File: config.mk
export PLATFORM = ihp-sg13g2
export DESIGN_NAME = hazard_forward_unit_flat
export DESIGN_NICKNAME = d
export VERILOG_FILES = /design/src/rtl/hazard_forward_unit_if.sv /design/src/rtl/hazard_forward_unit.sv /design/src/flat_wrapper.sv
export SDC_FILE = /design/constraint.sdc
export NUM_CORES = 1
export LEC_CHECK = 0
export BUFFER_PORTS_ARGS = -buffer_cell sg13g2_buf_2
export CAP_MARGIN = 30
export CELL_PAD_IN_SITES_DETAIL_PLACEMENT = 0
export CELL_PAD_IN_SITES_GLOBAL_PLACEMENT = 1
export CORE_MARGIN = 17
export CORE_UTILIZATION = 37
export CTS_CLUSTER_DIAMETER = 200
export CTS_CLUSTER_SIZE = 5
export DETAILED_ROUTE_END_ITERATION = 12
export GPL_TIMING_DRIVEN = 0
export HOLD_SLACK_MARGIN = 0.1
export PLACE_DENSITY_LB_ADDON = 0.05
export RECOVER_POWER = 25
export SLEW_MARGIN = 20
export SYNTH_ARGS = -nofsm -noshare
export SYNTH_HDL_FRONTEND = slang
export SYNTH_SLANG_ARGS = --single-unit
export TNS_END_PERCENT = 100
File: constraint.sdc
create_clock -name clk -period 3 [get_ports clk]
set_input_delay 0.9 -clock clk [delete_from_list [all_inputs] [get_ports clk]]
set_output_delay 0.9 -clock clk [all_outputs]
set_load 0.01 [all_outputs]
File: src/rtl/hazard_forward_unit_if.sv
// Operand-resolution bus between the ID stage and the hazard/forwarding unit.
// The pipeline drives through the master modport; the unit uses the slave modport.
interface hazard_forward_unit_if #(
    parameter int DATA_W = 32,
    parameter int REG_AW = 5,
    parameter int NUM_RD = 2,
    parameter int CNT_W  = 16
);
    logic [NUM_RD*REG_AW-1:0] rd_num;
    logic [NUM_RD-1:0]        rd_used;
    logic [NUM_RD*DATA_W-1:0] rd_data;
    logic                     ex_wen;
    logic                     ex_is_load;
    logic [REG_AW-1:0]        ex_wnum;
    logic [DATA_W-1:0]        ex_data;
    logic                     mem_wen;
    logic [REG_AW-1:0]        mem_wnum;
    logic [DATA_W-1:0]        mem_data;
    logic                     flush;
    logic                     stall;
    logic [NUM_RD*DATA_W-1:0] fwd_data;
    logic [NUM_RD*2-1:0]      fwd_sel;
    logic [CNT_W-1:0]         stall_events;
    logic [CNT_W-1:0]         stall_cycles;

    modport master (
        output rd_num, rd_used, rd_data,
        output ex_wen, ex_is_load, ex_wnum, ex_data,
        output mem_wen, mem_wnum, mem_data, flush,
        input  stall, fwd_data, fwd_sel, stall_events, stall_cycles
    );

    modport slave (
        input  rd_num, rd_used, rd_data,
        input  ex_wen, ex_is_load, ex_wnum, ex_data,
        input  mem_wen, mem_wnum, mem_data, flush,
        output stall, fwd_data, fwd_sel, stall_events, stall_cycles
    );
endinterface

File: src/rtl/hazard_forward_unit.sv
// Load-use stall control and EX/MEM operand forwarding for the ID stage,
// with saturating stall performance counters.
module hazard_forward_unit #(
    parameter int DATA_W     = 32,
    parameter int REG_AW     = 5,
    parameter int NUM_RD     = 2,
    parameter int LOAD_STALL = 1,
    parameter int CNT_W      = 16
) (
    input  logic                 clk,
    input  logic                 rst,
    hazard_forward_unit_if.slave bus
);
    localparam int CW = $clog2(LOAD_STALL) + 1;

    typedef enum logic {
        IDLE  = 1'b0,
        STALL = 1'b1
    } state_t;

    state_t                   state_reg, state_next;
    logic [CW-1:0]            cnt_reg, cnt_next;
    logic [NUM_RD-1:0]        ex_match;
    logic [NUM_RD-1:0]        mem_match;
    logic                     hazard;
    logic                     stall;
    logic [NUM_RD*DATA_W-1:0] fwd_data_reg, fwd_data_next;
    logic [NUM_RD*2-1:0]      fwd_sel_reg, fwd_sel_next;
    logic [CNT_W-1:0]         events_reg, cycles_reg;

    genvar gi;
    generate
        for (gi = 0; gi < NUM_RD; gi++) begin : g_port
            logic [REG_AW-1:0] num;
            logic              live;
            logic              ex_fwd;
            assign num  = bus.rd_num[gi*REG_AW +: REG_AW];
            // r0 is hard-wired zero, so it never participates in a hazard
            assign live = bus.rd_used[gi] && (num != '0);
            assign ex_match[gi]  = live && bus.ex_wen  && (bus.ex_wnum  == num);
            assign mem_match[gi] = live && bus.mem_wen && (bus.mem_wnum == num);
            // A load in EX has no data yet; it can only be covered by a stall
            assign ex_fwd = ex_match[gi] && !bus.ex_is_load;
            assign fwd_data_next[gi*DATA_W +: DATA_W] =
                ex_fwd        ? bus.ex_data  :
                mem_match[gi] ? bus.mem_data :
                                bus.rd_data[gi*DATA_W +: DATA_W];
            assign fwd_sel_next[gi*2 +: 2] =
                ex_fwd        ? 2'd1 :
                mem_match[gi] ? 2'd2 :
                                2'd0;
        end
    endgenerate

    assign hazard = bus.ex_is_load && (|ex_match);

    always_comb begin
        state_next = state_reg;
        cnt_next   = cnt_reg;
        stall      = 1'b0;
        case (state_reg)
            IDLE: begin
                stall = hazard && !bus.flush;
                if (stall && (LOAD_STALL > 1)) begin
                    state_next = STALL;
                    cnt_next   = CW'(LOAD_STALL - 1);
                end
            end
            STALL: begin
                stall    = !bus.flush;
                cnt_next = cnt_reg - CW'(1);
                if (cnt_reg == CW'(1)) begin
                    state_next = IDLE;
                end
            end
            default: state_next = IDLE;
        endcase
        if (bus.flush) begin
            state_next = IDLE;
            cnt_next   = '0;
        end
    end

    always_ff @(posedge clk or posedge rst) begin
        if (rst) begin
            state_reg    <= IDLE;
            cnt_reg      <= '0;
            fwd_data_reg <= '0;
            fwd_sel_reg  <= '0;
            events_reg   <= '0;
            cycles_reg   <= '0;
        end else begin
            state_reg <= state_next;
            cnt_reg   <= cnt_next;
            if (!stall) begin
                fwd_data_reg <= fwd_data_next;
                fwd_sel_reg  <= fwd_sel_next;
            end
            // An event is counted only when a stall begins from IDLE
            if (stall && (state_reg == IDLE) && (events_reg != '1)) begin
                events_reg <= events_reg + CNT_W'(1);
            end
            if (stall && (cycles_reg != '1)) begin
                cycles_reg <= cycles_reg + CNT_W'(1);
            end
        end
    end

    assign bus.stall        = stall;
    assign bus.fwd_data     = fwd_data_reg;
    assign bus.fwd_sel      = fwd_sel_reg;
    assign bus.stall_events = events_reg;
    assign bus.stall_cycles = cycles_reg;
endmodule
File: src/flat_wrapper.sv
// flat-port wrapper written by rule: the top's interface ports become plain ports
module hazard_forward_unit_flat 
#(
    parameter int DATA_W     = 32,
    parameter int REG_AW     = 5,
    parameter int NUM_RD     = 2,
    parameter int LOAD_STALL = 1,
    parameter int CNT_W      = 16
)
  (clk, rst, bus_rd_num, bus_rd_used, bus_rd_data, bus_ex_wen, bus_ex_is_load, bus_ex_wnum, bus_ex_data, bus_mem_wen, bus_mem_wnum, bus_mem_data, bus_flush, bus_stall, bus_fwd_data, bus_fwd_sel, bus_stall_events, bus_stall_cycles);
  hazard_forward_unit_if #(.DATA_W(DATA_W), .REG_AW(REG_AW), .NUM_RD(NUM_RD), .CNT_W(CNT_W)) bus_i ();
  input  logic clk;
  input  logic rst;
  input wire logic [$bits(bus_i.rd_num)-1:0] bus_rd_num;
  input wire logic [$bits(bus_i.rd_used)-1:0] bus_rd_used;
  input wire logic [$bits(bus_i.rd_data)-1:0] bus_rd_data;
  input wire logic [$bits(bus_i.ex_wen)-1:0] bus_ex_wen;
  input wire logic [$bits(bus_i.ex_is_load)-1:0] bus_ex_is_load;
  input wire logic [$bits(bus_i.ex_wnum)-1:0] bus_ex_wnum;
  input wire logic [$bits(bus_i.ex_data)-1:0] bus_ex_data;
  input wire logic [$bits(bus_i.mem_wen)-1:0] bus_mem_wen;
  input wire logic [$bits(bus_i.mem_wnum)-1:0] bus_mem_wnum;
  input wire logic [$bits(bus_i.mem_data)-1:0] bus_mem_data;
  input wire logic [$bits(bus_i.flush)-1:0] bus_flush;
  output wire logic [$bits(bus_i.stall)-1:0] bus_stall;
  output wire logic [$bits(bus_i.fwd_data)-1:0] bus_fwd_data;
  output wire logic [$bits(bus_i.fwd_sel)-1:0] bus_fwd_sel;
  output wire logic [$bits(bus_i.stall_events)-1:0] bus_stall_events;
  output wire logic [$bits(bus_i.stall_cycles)-1:0] bus_stall_cycles;
  assign bus_i.rd_num = bus_rd_num;
  assign bus_i.rd_used = bus_rd_used;
  assign bus_i.rd_data = bus_rd_data;
  assign bus_i.ex_wen = bus_ex_wen;
  assign bus_i.ex_is_load = bus_ex_is_load;
  assign bus_i.ex_wnum = bus_ex_wnum;
  assign bus_i.ex_data = bus_ex_data;
  assign bus_i.mem_wen = bus_mem_wen;
  assign bus_i.mem_wnum = bus_mem_wnum;
  assign bus_i.mem_data = bus_mem_data;
  assign bus_i.flush = bus_flush;
  assign bus_stall = bus_i.stall;
  assign bus_fwd_data = bus_i.fwd_data;
  assign bus_fwd_sel = bus_i.fwd_sel;
  assign bus_stall_events = bus_i.stall_events;
  assign bus_stall_cycles = bus_i.stall_cycles;
  hazard_forward_unit #(.DATA_W(DATA_W), .REG_AW(REG_AW), .NUM_RD(NUM_RD), .LOAD_STALL(LOAD_STALL), .CNT_W(CNT_W)) u_core (.clk(clk), .rst(rst), .bus(bus_i));
endmodule
* Word level (Yosys, flattened, before mapping) *
Cells that the tools add are included.

cells by class
  add/subtract/negate cells = 3
  equal/unequal tests = 6
  muxes and demuxes = 14
  bitwise operators = 1
  reduce and logical (&&, ||, !) cells = 23

operators with widths
  cell                                                             count
  32-bit two-way mux                                               4
  16-bit by 1-bit adder with 16-bit output, second input constant  2
  16-bit != test, second input constant                            2
  5-bit == test                                                    4
  1-bit logical AND                                                17
  5-bit nonzero test                                               2
  2-bit two-way mux                                                4
  1-bit two-way mux                                                5
  1-bit logical NOT                                                2
  1-bit case mux with 2 select lines                               1
  2-bit nonzero test                                               1
  2-bit OR reduction                                               1
  1-bit inverter                                                   1
  1-bit subtractor, second input constant                          1

word-level totals
  bits in registers = 102
  input bits = 156
  output and inout bits = 101
  logic and storage cells = 53

* Longest topological paths before layout *
Gate-level depths: netlist of run 1.

  word-level depth = 10
  depth in mapped cells = 9
  depth with buffers taken out = 8

* Worst setup path before layout of run 1 *
OpenSTA, ideal clock, no wires.

  path type = input port to output port
  start = input bus_rd_num[8]
  end = output bus_stall
  data arrival time = 1.652 ns
  data required time = 2.100 ns
  setup slack = 0.448 ns
  stages on the path = 7
  buffers on the path = 1
  path through = nor4_2 a221oi_1 a22oi_1 nor2_1 nor2b_2 inv_4 buf_2

on the way
  word-level cells in the longest chain between the ends = 8
  elaborated cells on any way between the ends = 9

RTL lines
  item                                    RTL line                   text
  start: declaration                      flat_wrapper.sv:14         input wire logic [$bits(bus_i.rd_num)-1:0] bus_rd_num;
  5-bit nonzero test                      hazard_forward_unit.sv:39  assign live = bus.rd_used[gi] && (num != '0);
  1-bit logical AND                       hazard_forward_unit.sv:39
  1-bit logical AND                       hazard_forward_unit.sv:40  assign ex_match[gi] = live && bus.ex_wen && (bus.ex_wnum == num);
  1-bit logical AND (*)                   hazard_forward_unit.sv:40
  2-bit OR reduction (*)                  hazard_forward_unit.sv:55  assign hazard = bus.ex_is_load && (|ex_match);
  1-bit logical AND (*)                   hazard_forward_unit.sv:55
  1-bit logical AND (*)                   hazard_forward_unit.sv:63  stall = hazard && !bus.flush;
  1-bit case mux with 2 select lines (*)  hazard_forward_unit.sv:61  case (state_reg)
  end: declaration                        flat_wrapper.sv:25         output wire logic [$bits(bus_i.stall)-1:0] bus_stall;

Mark *: on every way between the ends. The rest lies on a longest branch, timed or not.

* Worst setup path in the final report of run 1 *
  start = input bus_rd_num[0]
  end = output bus_stall

The elaborated chain is that of the path after synthesis.

==> results of run 1 <==
==> stage by stage <==
step,hold slack [ns],setup slack (ns)
2_1_floorplan,0.238,0.137
3_3_place_gp,0.244,-0.704
3_5_place_dp,0.249,-0.139
4_1_cts,0.258,0.0472
5_1_grt,0.273,0.00984
6_report,0.259,0.118
==> Yosys cell counts, drive strengths merged <==
master | number | area (µm²)
inv | 18 | 103
a22oi | 2 | 21.7
o21ai | 5 | 45.4
nor2b | 4 | 39.9
nand3 | 12 | 109
nor3 | 10 | 134
nand2 | 16 | 116
xnor2 | 19 | 276
and2 | 2 | 18.1
nor2 | 9 | 68.9
a21oi | 5 | 45.4
and3 | 1 | 12.7
buf | 30 | 564
mux2 | 196 | 3560
nand4 | 15 | 163
nor4 | 11 | 196
or2 | 2 | 18.1
nand2b | 8 | 72.6
xor2 | 22 | 319
or4 | 1 | 14.5
dfrbpq | 102 | 5000
and4 | 2 | 29.0
a221oi | 2 | 29.0
==> worst paths after layout <==
| path | from | end | slack, ns |
|---|---|---|---|
| max in group asynchronous | rst | u_core.bus.fwd_data[7] | 1.30 |
| min | u_core.cnt_reg | u_core.state_reg | 0.26 |
| max | bus_rd_num[0] | bus_stall | 0.12 |
| min in group asynchronous | rst | u_core.bus.stall_cycles[5] | 1.12 |
| max reg2reg | u_core.state_reg | u_core.bus.fwd_data[59] | 1.15 |
| min reg2reg | u_core.cnt_reg | u_core.state_reg | 0.26 |
==> power groups by stage <==
| stage | Combinational [W] | Clock (W) | Sequential (W) |
|---|---|---|---|
| floorplan | 0.000123 | 0 | 0.00192 |
| global placement | 0.000288 | 0 | 0.00192 |
| detailed placement | 0.000300 | 0 | 0.00191 |
| CTS | 0.000301 | 0.00125 | 0.00189 |
| global route | 0.000322 | 0.00129 | 0.00190 |
| finish | 0.000297 | 0.00122 | 0.00189 |
==> area by class of cell <==
cell class,instances,area [µm²]
Fill cell,1699,14700
Timing Repair Buffer,302,2660
Clock inverter,10,54.4
Buffer,30,564
Clock buffer,17,749
Sequential cell,102,5000
Inverter,18,103
Multi-Input combinational cell,344,5290
==> worst max-delay path: stages <==
cell and delay [ns]:
buf_2 0.08, or2_1 0.11, a221oi_1 0.22, a22oi_1 0.20, nor2_2 0.10, nor2b_2 0.05
inv_4 0.03, buf_4 0.11, buf_2 0.10, buf_2 0.09
==> cells by family (layout without fill, tap and decap cells) <==
family / count (synthesis) / count (layout)
DFF: 102 / 102
and+or+nand+nor: 93 / 93
AOI/OAI and AO/OA: 14 / 14
xor gates and xnor gates: 41 / 41
muxes: 196 / 196
buffers and inverters: 48 / 377
==> per-layer routing <==
metal	global-route usage (%)	wire length, µm	up-vias
Metal5	0	0	-
Metal4	0	196	0
Metal3	15.6	13600	26
Metal2	20.7	14800	2133
Metal1	-	-	2501
==> repair_timing <==
| item | 4_1_cts | 5_1_grt |
|---|---|---|
| setup endpoints to repair | 1 | 1 |
| resized for setup | 1 | 2 |
| cloned | 0 | 0 |
| setup buffers | 2 | 2 |
| pin swaps | 2 | 2 |
==> out/results.txt, run 1 <==
Status - complete, but fails checks
Failing checks - fanout limit
Placed Instances - 792
Hold depth - 1
Simple-Gate Fraction of Synth Area - 9.06%
Slew @ Worst Pin - 0.573 ns
Pin count of the biggest net entering global routing - 17
Syn Area/Cell - 22.2 µm²
Logic pwr share - 8.7%
Max-cap violation count - 0
Sequential-to-total area share from yosys stat - 45.6%
Max Fclk - 347 MHz
DRC Markers - 0
Mapped Area - 0.0109 mm²
Final Max Slew Viols - 0
Cell area after layout - 0.0144 mm²
Number of global-route vias before repair - 5332
Fin crit share - 96.1%
Clock network fraction of design power - 35.7%
Die X - 206 µm
Worst-skew pair later-pin latency - 0.30 ns
Arrival time of the worst setup path - 1.98 ns
# hold bufs at CTS - 0
CTS Buf Count - 17
Detailed-route via count - 4660
Layout cell share with drive strength beyond 1 - 37.9%
PwrDens - 236 mW/mm²
Yosys warns - 1
Skew final - 0.00233 ns
Post-Place Cell Area - 0.0136 mm²
Critical path type - input port to output pin
XOR/XNOR Fraction of Synth Area - 5.44%
Netlist cell types - 32
Vias/cell - 5.66
Reg2reg path depth - 8
Die ar. - 0.0424 mm²
Gp weighted congestion - 0.617
Relative slew slack - 77.1%
Sw frac - 16.4%
Worst-case clock buffer depth - 2
N_diodes - 0
Clock root buffer - buf_8
Hold/Removal Path Class - flop to flop
I/O Buffers - 256
Critical Path Sink Type - output pin
Routed WL - 28600 µm
CTS tree - built
Initial antenna violation count - 0
Maximum vdd drop - 2.29 mV
Area added between synthesis and finish - 31.7%
Crit-path max FO - 8
Post-DP HPWL - 23800 µm
Leakage - 1020 nW
GR Overflow Total - 0
IO Count - 257
Commonest non-fill, non-tap cells in the layout - buf_2 (258), mux2_1 (196), dfrbpq_1 (102)
GRT Total Usage - 8.95%
Mux contribution to synthesized area - 32.5%
Row count - 45
Main combinational cell family by area after synthesis - multiplexers
Tmin final - 2.88 ns
Initial Utilization - 37.6%
Max-fanout violation count - 1
Seq pwr share - 55.5%
DRT iter0 DRCs - 133
Final Hold Viols - 0
Remaining antenna violation count after routing - 0
Tap cells - 0
Chip Height - 206 µm
Setup crit start kind - input port
CP required - 2.10 ns
Clk pin slew, worst setup/hold paths - 0.03 ns
Most common cell after layout, fill and taps aside - buf_2
Syn_nets - 650
Clock sink count - 102
Post-Route Utilization - 49.5%
FF+latch count, synth - 102
Final Non-Filler Cells - 823
Final Setup Violations - 0
Int Pwr - 0.00285 W
H-tree levels - 4
Max reg flops - 64
Setup TNS - 0 ns
Psw - 0.000558 W
Compound-cell area share of the yosys netlist - 1.29%
Post-Syn Instances - 494
Avg WL per Cell - 34.8 µm
RSZ-0062 raised after global routing - no
Post-layout power - 0.00340 W
TritonRoute pass-1 iters - 4
Final #Nets - 971
Global-route wire length before repair - 41400 µm
Area of the core - 0.0291 mm²
No activity file was read; power rests on OpenSTA's default activity.
==> run 2: changes to the inputs <==
CORE_UTILIZATION = 40   (was 37)
clock period = 2.7 ns   (was 3 ns; I/O delays follow)
==> run 2 against run 1 <==
  * The flow still finishes with violations (fanout limit)
  * Clock skew up 0.0020 ns
  * Setup slack worse by 0.0030 ns
  * Clock power rose by 11%
  * Flip-flop and latch count stayed put
  * Register-to-register slack got worse by 0.08 ns
  * Cell count increased by 1.1%
  * Worst hold slack better by 0.00092 ns
  * Routed wire length shrank 0.81%
  * Total power increased by 11%
  * Utilization rose by 4.9 points
  * Via count up 2.5%
  * Combinational power grew 12%
  * Largest power group unchanged
==> out/results.txt, run 2 (synthesized netlist as in run 1, its figures left out) <==
Status - complete, but fails checks
Failing checks - fanout limit
Post-DP HPWL - 23400 µm
GR Overflow Total - 0
IO Count - 257
Worst r2r dst - u_core.bus.fwd_data[61]
Clock sink count - 102
Max Fclk - 387 MHz
CTS Buf Count - 17
Placed Instances - 791
Gr busiest metal - Metal2
N_diodes - 0
Multi-input gate area - 0.00529 mm²
Critical path type - input port to output pin
Metal4 routed WL - 141 µm
Vias/cell - 5.74
Worst hold slack - 0.259 ns
Arrival time of the worst setup path - 1.77 ns
Max-fanout violation count - 1
Final Max Slew Viols - 0
Grt Metal3 use - 16.6%
Reg area - 0.00500 mm²
Most common cell after layout, fill and taps aside - buf_2
H-tree levels - 4
Max reg flops - 64
Relative slew slack - 87.0%
Clk pin slew, worst setup/hold paths - 0.03 ns
Crit-path max FO - 4
CTS tree - built
CP top delay family - compound AO/OA/AOI/OAI gates
# fillers - 1474
Skew final - 0.00436 ns
Avg WL per Cell - 34.1 µm
Initial Utilization - 40.8%
TritonRoute pass-1 iters - 4
DRC Markers - 0
Max-cap violation count - 0
Remaining antenna violation count after routing - 0
Row count - 43
Largest stage delay on the critical path - 0.21 ns
Cell at the slowest stage of the critical path - a221oi_1
Hold/Removal Path Class - flop to flop
Gp weighted congestion - 0.644
Grt Metal2 use - 21.5%
Pin count of the biggest net entering global routing - 17
Hold depth - 1
Reg2reg path depth - 8
Routed WL - 28400 µm
Grt Metal4 use - 0%
Final worst slack - 0.115 ns
Critical Path Sink Type - output pin
Final #Nets - 980
Metal2 Routed Length - 14400 µm
Register-to-register path setup slack - 1.07 ns
Slew @ Worst Pin - 0.327 ns
Final Hold Viols - 0
Area added between synthesis and finish - 33.3%
I/O Buffers - 256
WHS Endpoint - u_core.state_reg
CP Buf/Inv Count - 5
Area of the core - 0.0268 mm²
Final Non-Filler Cells - 832
Worst-case clock buffer depth - 2
Crit-path cells - buf_2 -> or2_1 -> a221oi_1 -> a22oi_1 -> buf_1 -> nor2_2 -> nor2b_2 -> inv_4 -> buf_16 -> buf_8
Fin crit share - 95.7%
Clock root buffer - buf_8
Reg-to-Reg Start - u_core.state_reg
Setup crit start kind - input port
CP required - 1.89 ns
Hold path start - u_core.cnt_reg
Dpl ws - -0.314 ns
Die X - 199 µm
Global-route wire length before repair - 40700 µm
Commonest non-fill, non-tap cells in the layout - buf_2 (246), mux2_1 (196), dfrbpq_1 (102)
Tap cells - 0
Detailed-route via count - 4776
Maximum vdd drop - 4.80 mV
Final Setup Violations - 0
Die ar. - 0.0398 mm²
Chip Height - 199 µm
Initial antenna violation count - 0
Layout cell share with drive strength beyond 1 - 36.8%
PwrDens - 260 mW/mm²
Worst-skew pair later-pin latency - 0.30 ns
GRT Total Usage - 9.40%
Tmin final - 2.58 ns
Metal3 wire len - 13800 µm
Number of global-route vias before repair - 5338
# hold bufs at CTS - 0
Leakage - 879 nW
DRT iter0 DRCs - 153
-- run 2: changes by cell type in the layout (fill, tap and decap cells not counted) --
cell | previous run | this run
buf_1 | 54 | 69
buf_16 | 22 | 23
buf_2 | 258 | 246
buf_4 | 12 | 11
buf_8 | 3 | 9
-- run 2: repair_timing --
item | CTS | global route
gates resized for setup | 8 | 8
pin swaps | 6 | 10
setup endpoints to repair | 3 | 65
endpoints found under the hold margin | 0 | 0
setup buffers | 16 | 7
-- run 2: per-layer routing --
metal	share of wire (%)	up-vias
Metal1	-	2523
Metal2	51	2220
Metal3	49	33
Metal4	0.50	0
Metal5	0	-
-- run 2: metrics by stage --
step / utilization [%] / cell area, µm² / setup TNS, ns / power [W]
final: 54.4 / 14600 / 0 / 0.00379
after global routing: 54.4 / 14600 / -0.00457 / 0.00391
after CTS: 54.2 / 14500 / -0.00678 / 0.00382
after detailed placement: 50.6 / 13600 / -13.26 / 0.00245
after global placement: 49.5 / 13300 / -0.0851 / 0.00244
after floorplan: - / 11000 / 0 / 0.00226
-- run 2: worst max path at each step --
| stage | startpoint | to | slack, ns | cells past startpoint |
|---|---|---|---|---|
| final | bus_ex_wnum[0] | bus_stall | 0.12 | 10 |
| after global routing | bus_rd_num[1] | bus_stall | -0.005 | 10 |
| after CTS | bus_rd_num[3] | bus_stall | -0.007 | 10 |
| after detailed placement | bus_rd_num[3] | u_core.bus.fwd_data[56] | -0.31 | 11 |
| after global placement | bus_rd_num[0] | bus_stall | -0.09 | 9 |
| after floorplan | bus_rd_num[8] | bus_stall | 0.33 | 7 |
-- run 2: where the power goes --
group | internal, W | total (W) | switching, W
Clock | 0.000899 | 0.00136 | 0.000460
Sequential | 0.00207 | 0.00210 | 0.0000289
Combinational | 0.000194 | 0.000333 | 0.000139
-- run 2: area by class of cell --
type | count | share of cell area (%)
clock inverters | 10 | 0.373
multi-input cells | 344 | 36.2
repair buffers | 312 | 19.4
plain buffers | 29 | 3.87
flip-flops and latches | 102 | 34.2
clock buffers | 17 | 5.14
inverters | 18 | 0.709
==> run 3: changes to the inputs <==
BUFFER_PORTS_ARGS = not set   (was -buffer_cell sg13g2_buf_2)
DONT_BUFFER_PORTS = 1   (was not set)
==> run 3 against run 2 <==
  * The run still ends with fanout limit unresolved
  * Flip-flop and latch count unchanged
  * Die area unchanged
  * Clock skew increased by 0.0022 ns
  * Total power decreased by 3.3%
  * Fmax decreased by 0.52%
  * Clock power about the same
  * Clock-buffer cell count unchanged
  * Combinational power decreased by 48%
  * Setup slack got worse by 0.014 ns
  * Critical endpoint is now u_core.bus.fwd_data[24]
==> out/results.txt, run 3 (synthesized netlist as in run 1, its figures left out) <==
Status - complete, but fails checks
Failing checks - fanout limit
Vias/cell - 6.77
Avg WL per Cell - 45.7 µm
# fillers - 1547
Most common cell after layout, fill and taps aside - mux2_1
Setup TNS - 0 ns
Final Max Slew Viols - 0
Metal2 Routed Length - 13300 µm
GRT Total Usage - 9.01%
Cell area after layout - 0.0123 mm²
Metal4 routed WL - 89 µm
Area added between synthesis and finish - 12.3%
N_diodes - 0
CTS tree - built
Clock network fraction of design power - 37.2%
Hold/Removal Path Class - flop to flop
Crit-path cells - or2_1 -> a221oi_1 -> buf_1 -> buf_1 -> buf_1 -> buf_1 -> buf_1 -> buf_1 -> buf_1 -> buf_1 -> buf_1 -> buf_1 -> buf_1 -> buf_1 -> buf_1 -> buf_1 -> nand3_1 -> buf_8 -> buf_2 -> buf_4 -> mux2_1 -> mux2_1
Initial antenna violation count - 0
Routed WL - 26500 µm
Metal3 wire len - 13200 µm
Int Pwr - 0.00308 W
Die ar. - 0.0398 mm²
DRT iter0 DRCs - 147
H-tree levels - 4
Clock root buffer - buf_8
Reg-to-Reg Start - u_core.bus.stall_events[2]
Max-fanout violation count - 1
I/O Buffers - 0
Post-layout power - 0.00367 W
Final Hold Viols - 0
Final #Nets - 728
Critical path type - input port to flop
Relative slew slack - 86.7%
Worst-case clock buffer depth - 2
Detailed-route via count - 3929
Layout cell share with drive strength beyond 1 - 11.2%
Clk pin slew, worst setup/hold paths - 0.03 ns
Arrival time of the worst setup path - 2.78 ns
Post-DP HPWL - 21900 µm
Crit-path max FO - 8
Hold depth - 1
Global-route wire length before repair - 38100 µm
Commonest non-fill, non-tap cells in the layout - mux2_1 (196), dfrbpq_1 (102), buf_1 (58)
WHS Endpoint - u_core.state_reg
Chip Height - 199 µm
Final Setup Violations - 0
PwrDens - 298 mW/mm²
Area of the core - 0.0268 mm²
Logic pwr share - 4.7%
Reg2reg path depth - 10
Post-Place Cell Area - 0.0112 mm²
Critical Path Sink Type - flop
Maximum vdd drop - 3.37 mV
DRC Markers - 0
CP Buf/Inv Count - 17
Register-to-register path setup slack - 0.96 ns
CTS Buf Count - 17
Max-cap violation count - 0
Remaining antenna violation count after routing - 0
Leakage - 994 nW
Clock sink count - 102
Largest stage delay on the critical path - 0.20 ns
Tmin final - 2.60 ns
Cell at the slowest stage of the critical path - a221oi_1
Fin crit share - 96.2%
Worst hold slack - 0.255 ns
TritonRoute pass-1 iters - 4
Tap cells - 0
Pin count of the biggest net entering global routing - 17
Die X - 199 µm
Seq pwr share - 58.1%
Max Fclk - 385 MHz
CP dominant cell by count - buf_1
GR Overflow Total - 0
Initial Utilization - 40.8%
Psw - 0.000589 W
CP top delay family - buffers and inverters
Row count - 43
CP required - 2.89 ns
Gp weighted congestion - 0.633
Worst r2r dst - u_core.bus.stall_events[5]
Skew final - 0.00655 ns
Number of global-route vias before repair - 4471
Sw frac - 16.1%
IO Count - 257
Setup crit start kind - input port
Slew @ Worst Pin - 0.333 ns
Worst-skew pair later-pin latency - 0.30 ns
Max reg flops - 64
Hold path start - u_core.cnt_reg
-- run 3: routing by layer --
| metal | track usage, % | share of wire [%] | up-vias |
|---|---|---|---|
| Metal1 | - | - | 2021 |
| Metal2 | 20.6 | 50 | 1882 |
| Metal3 | 15.9 | 50 | 26 |
| Metal4 | 0 | 0.34 | 0 |
| Metal5 | 0 | 0 | - |
-- run 3: through the flow --
step	instances	utilization [%]	setup slack, ns
2_1_floorplan	494	-	0.328
3_3_place_gp	494	40.8	0.101
3_5_place_dp	533	41.9	-0.283
4_1_cts	575	45.3	0.000361
5_1_grt	580	45.8	-0.0285
6_report	580	45.8	0.102
-- run 3: worst max path at each step --
stage	end	slack (ns)	start	depth (start not counted)
final	u_core.bus.fwd_data[24]	0.10	bus_rd_num[0]	22
after global routing	u_core.bus.fwd_data[9]	-0.03	bus_rd_num[0]	22
after CTS	u_core.bus.fwd_data[8]	0.0004	bus_rd_num[3]	22
after detailed placement	u_core.bus.fwd_data[58]	-0.28	bus_rd_num[3]	10
after global placement	bus_stall	0.10	bus_rd_num[3]	7
after floorplan	bus_stall	0.33	bus_rd_num[8]	7
-- run 3: what timing repair did --
action	CTS	global route
setup buffers	15	4
pin swaps	2	4
endpoints found under the setup margin	1	33
resized for setup	6	17
hold buffers	0	0
-- run 3: final cells by class --
cell class	count	area [µm²]	share of cell area, %
multi-input combinational	344	5290	43.0
clock buffer	17	749	6.10
sequential	102	5000	40.6
buffer	30	599	4.87
inverter	18	103	0.841
timing repair buffer	59	503	4.09
clock inverter	10	54.4	0.443
-- run 3: power by group through the flow --
| stage | registers, W | logic (W) | clock network [W] |
|---|---|---|---|
| global route | 0.00214 | 0.000190 | 0.00144 |
| finish | 0.00213 | 0.000174 | 0.00136 |
| detailed placement | 0.00215 | 0.000166 | 0 |
| floorplan | 0.00213 | 0.000137 | 0 |
| global placement | 0.00216 | 0.000155 | 0 |
| CTS | 0.00214 | 0.000173 | 0.00139 |
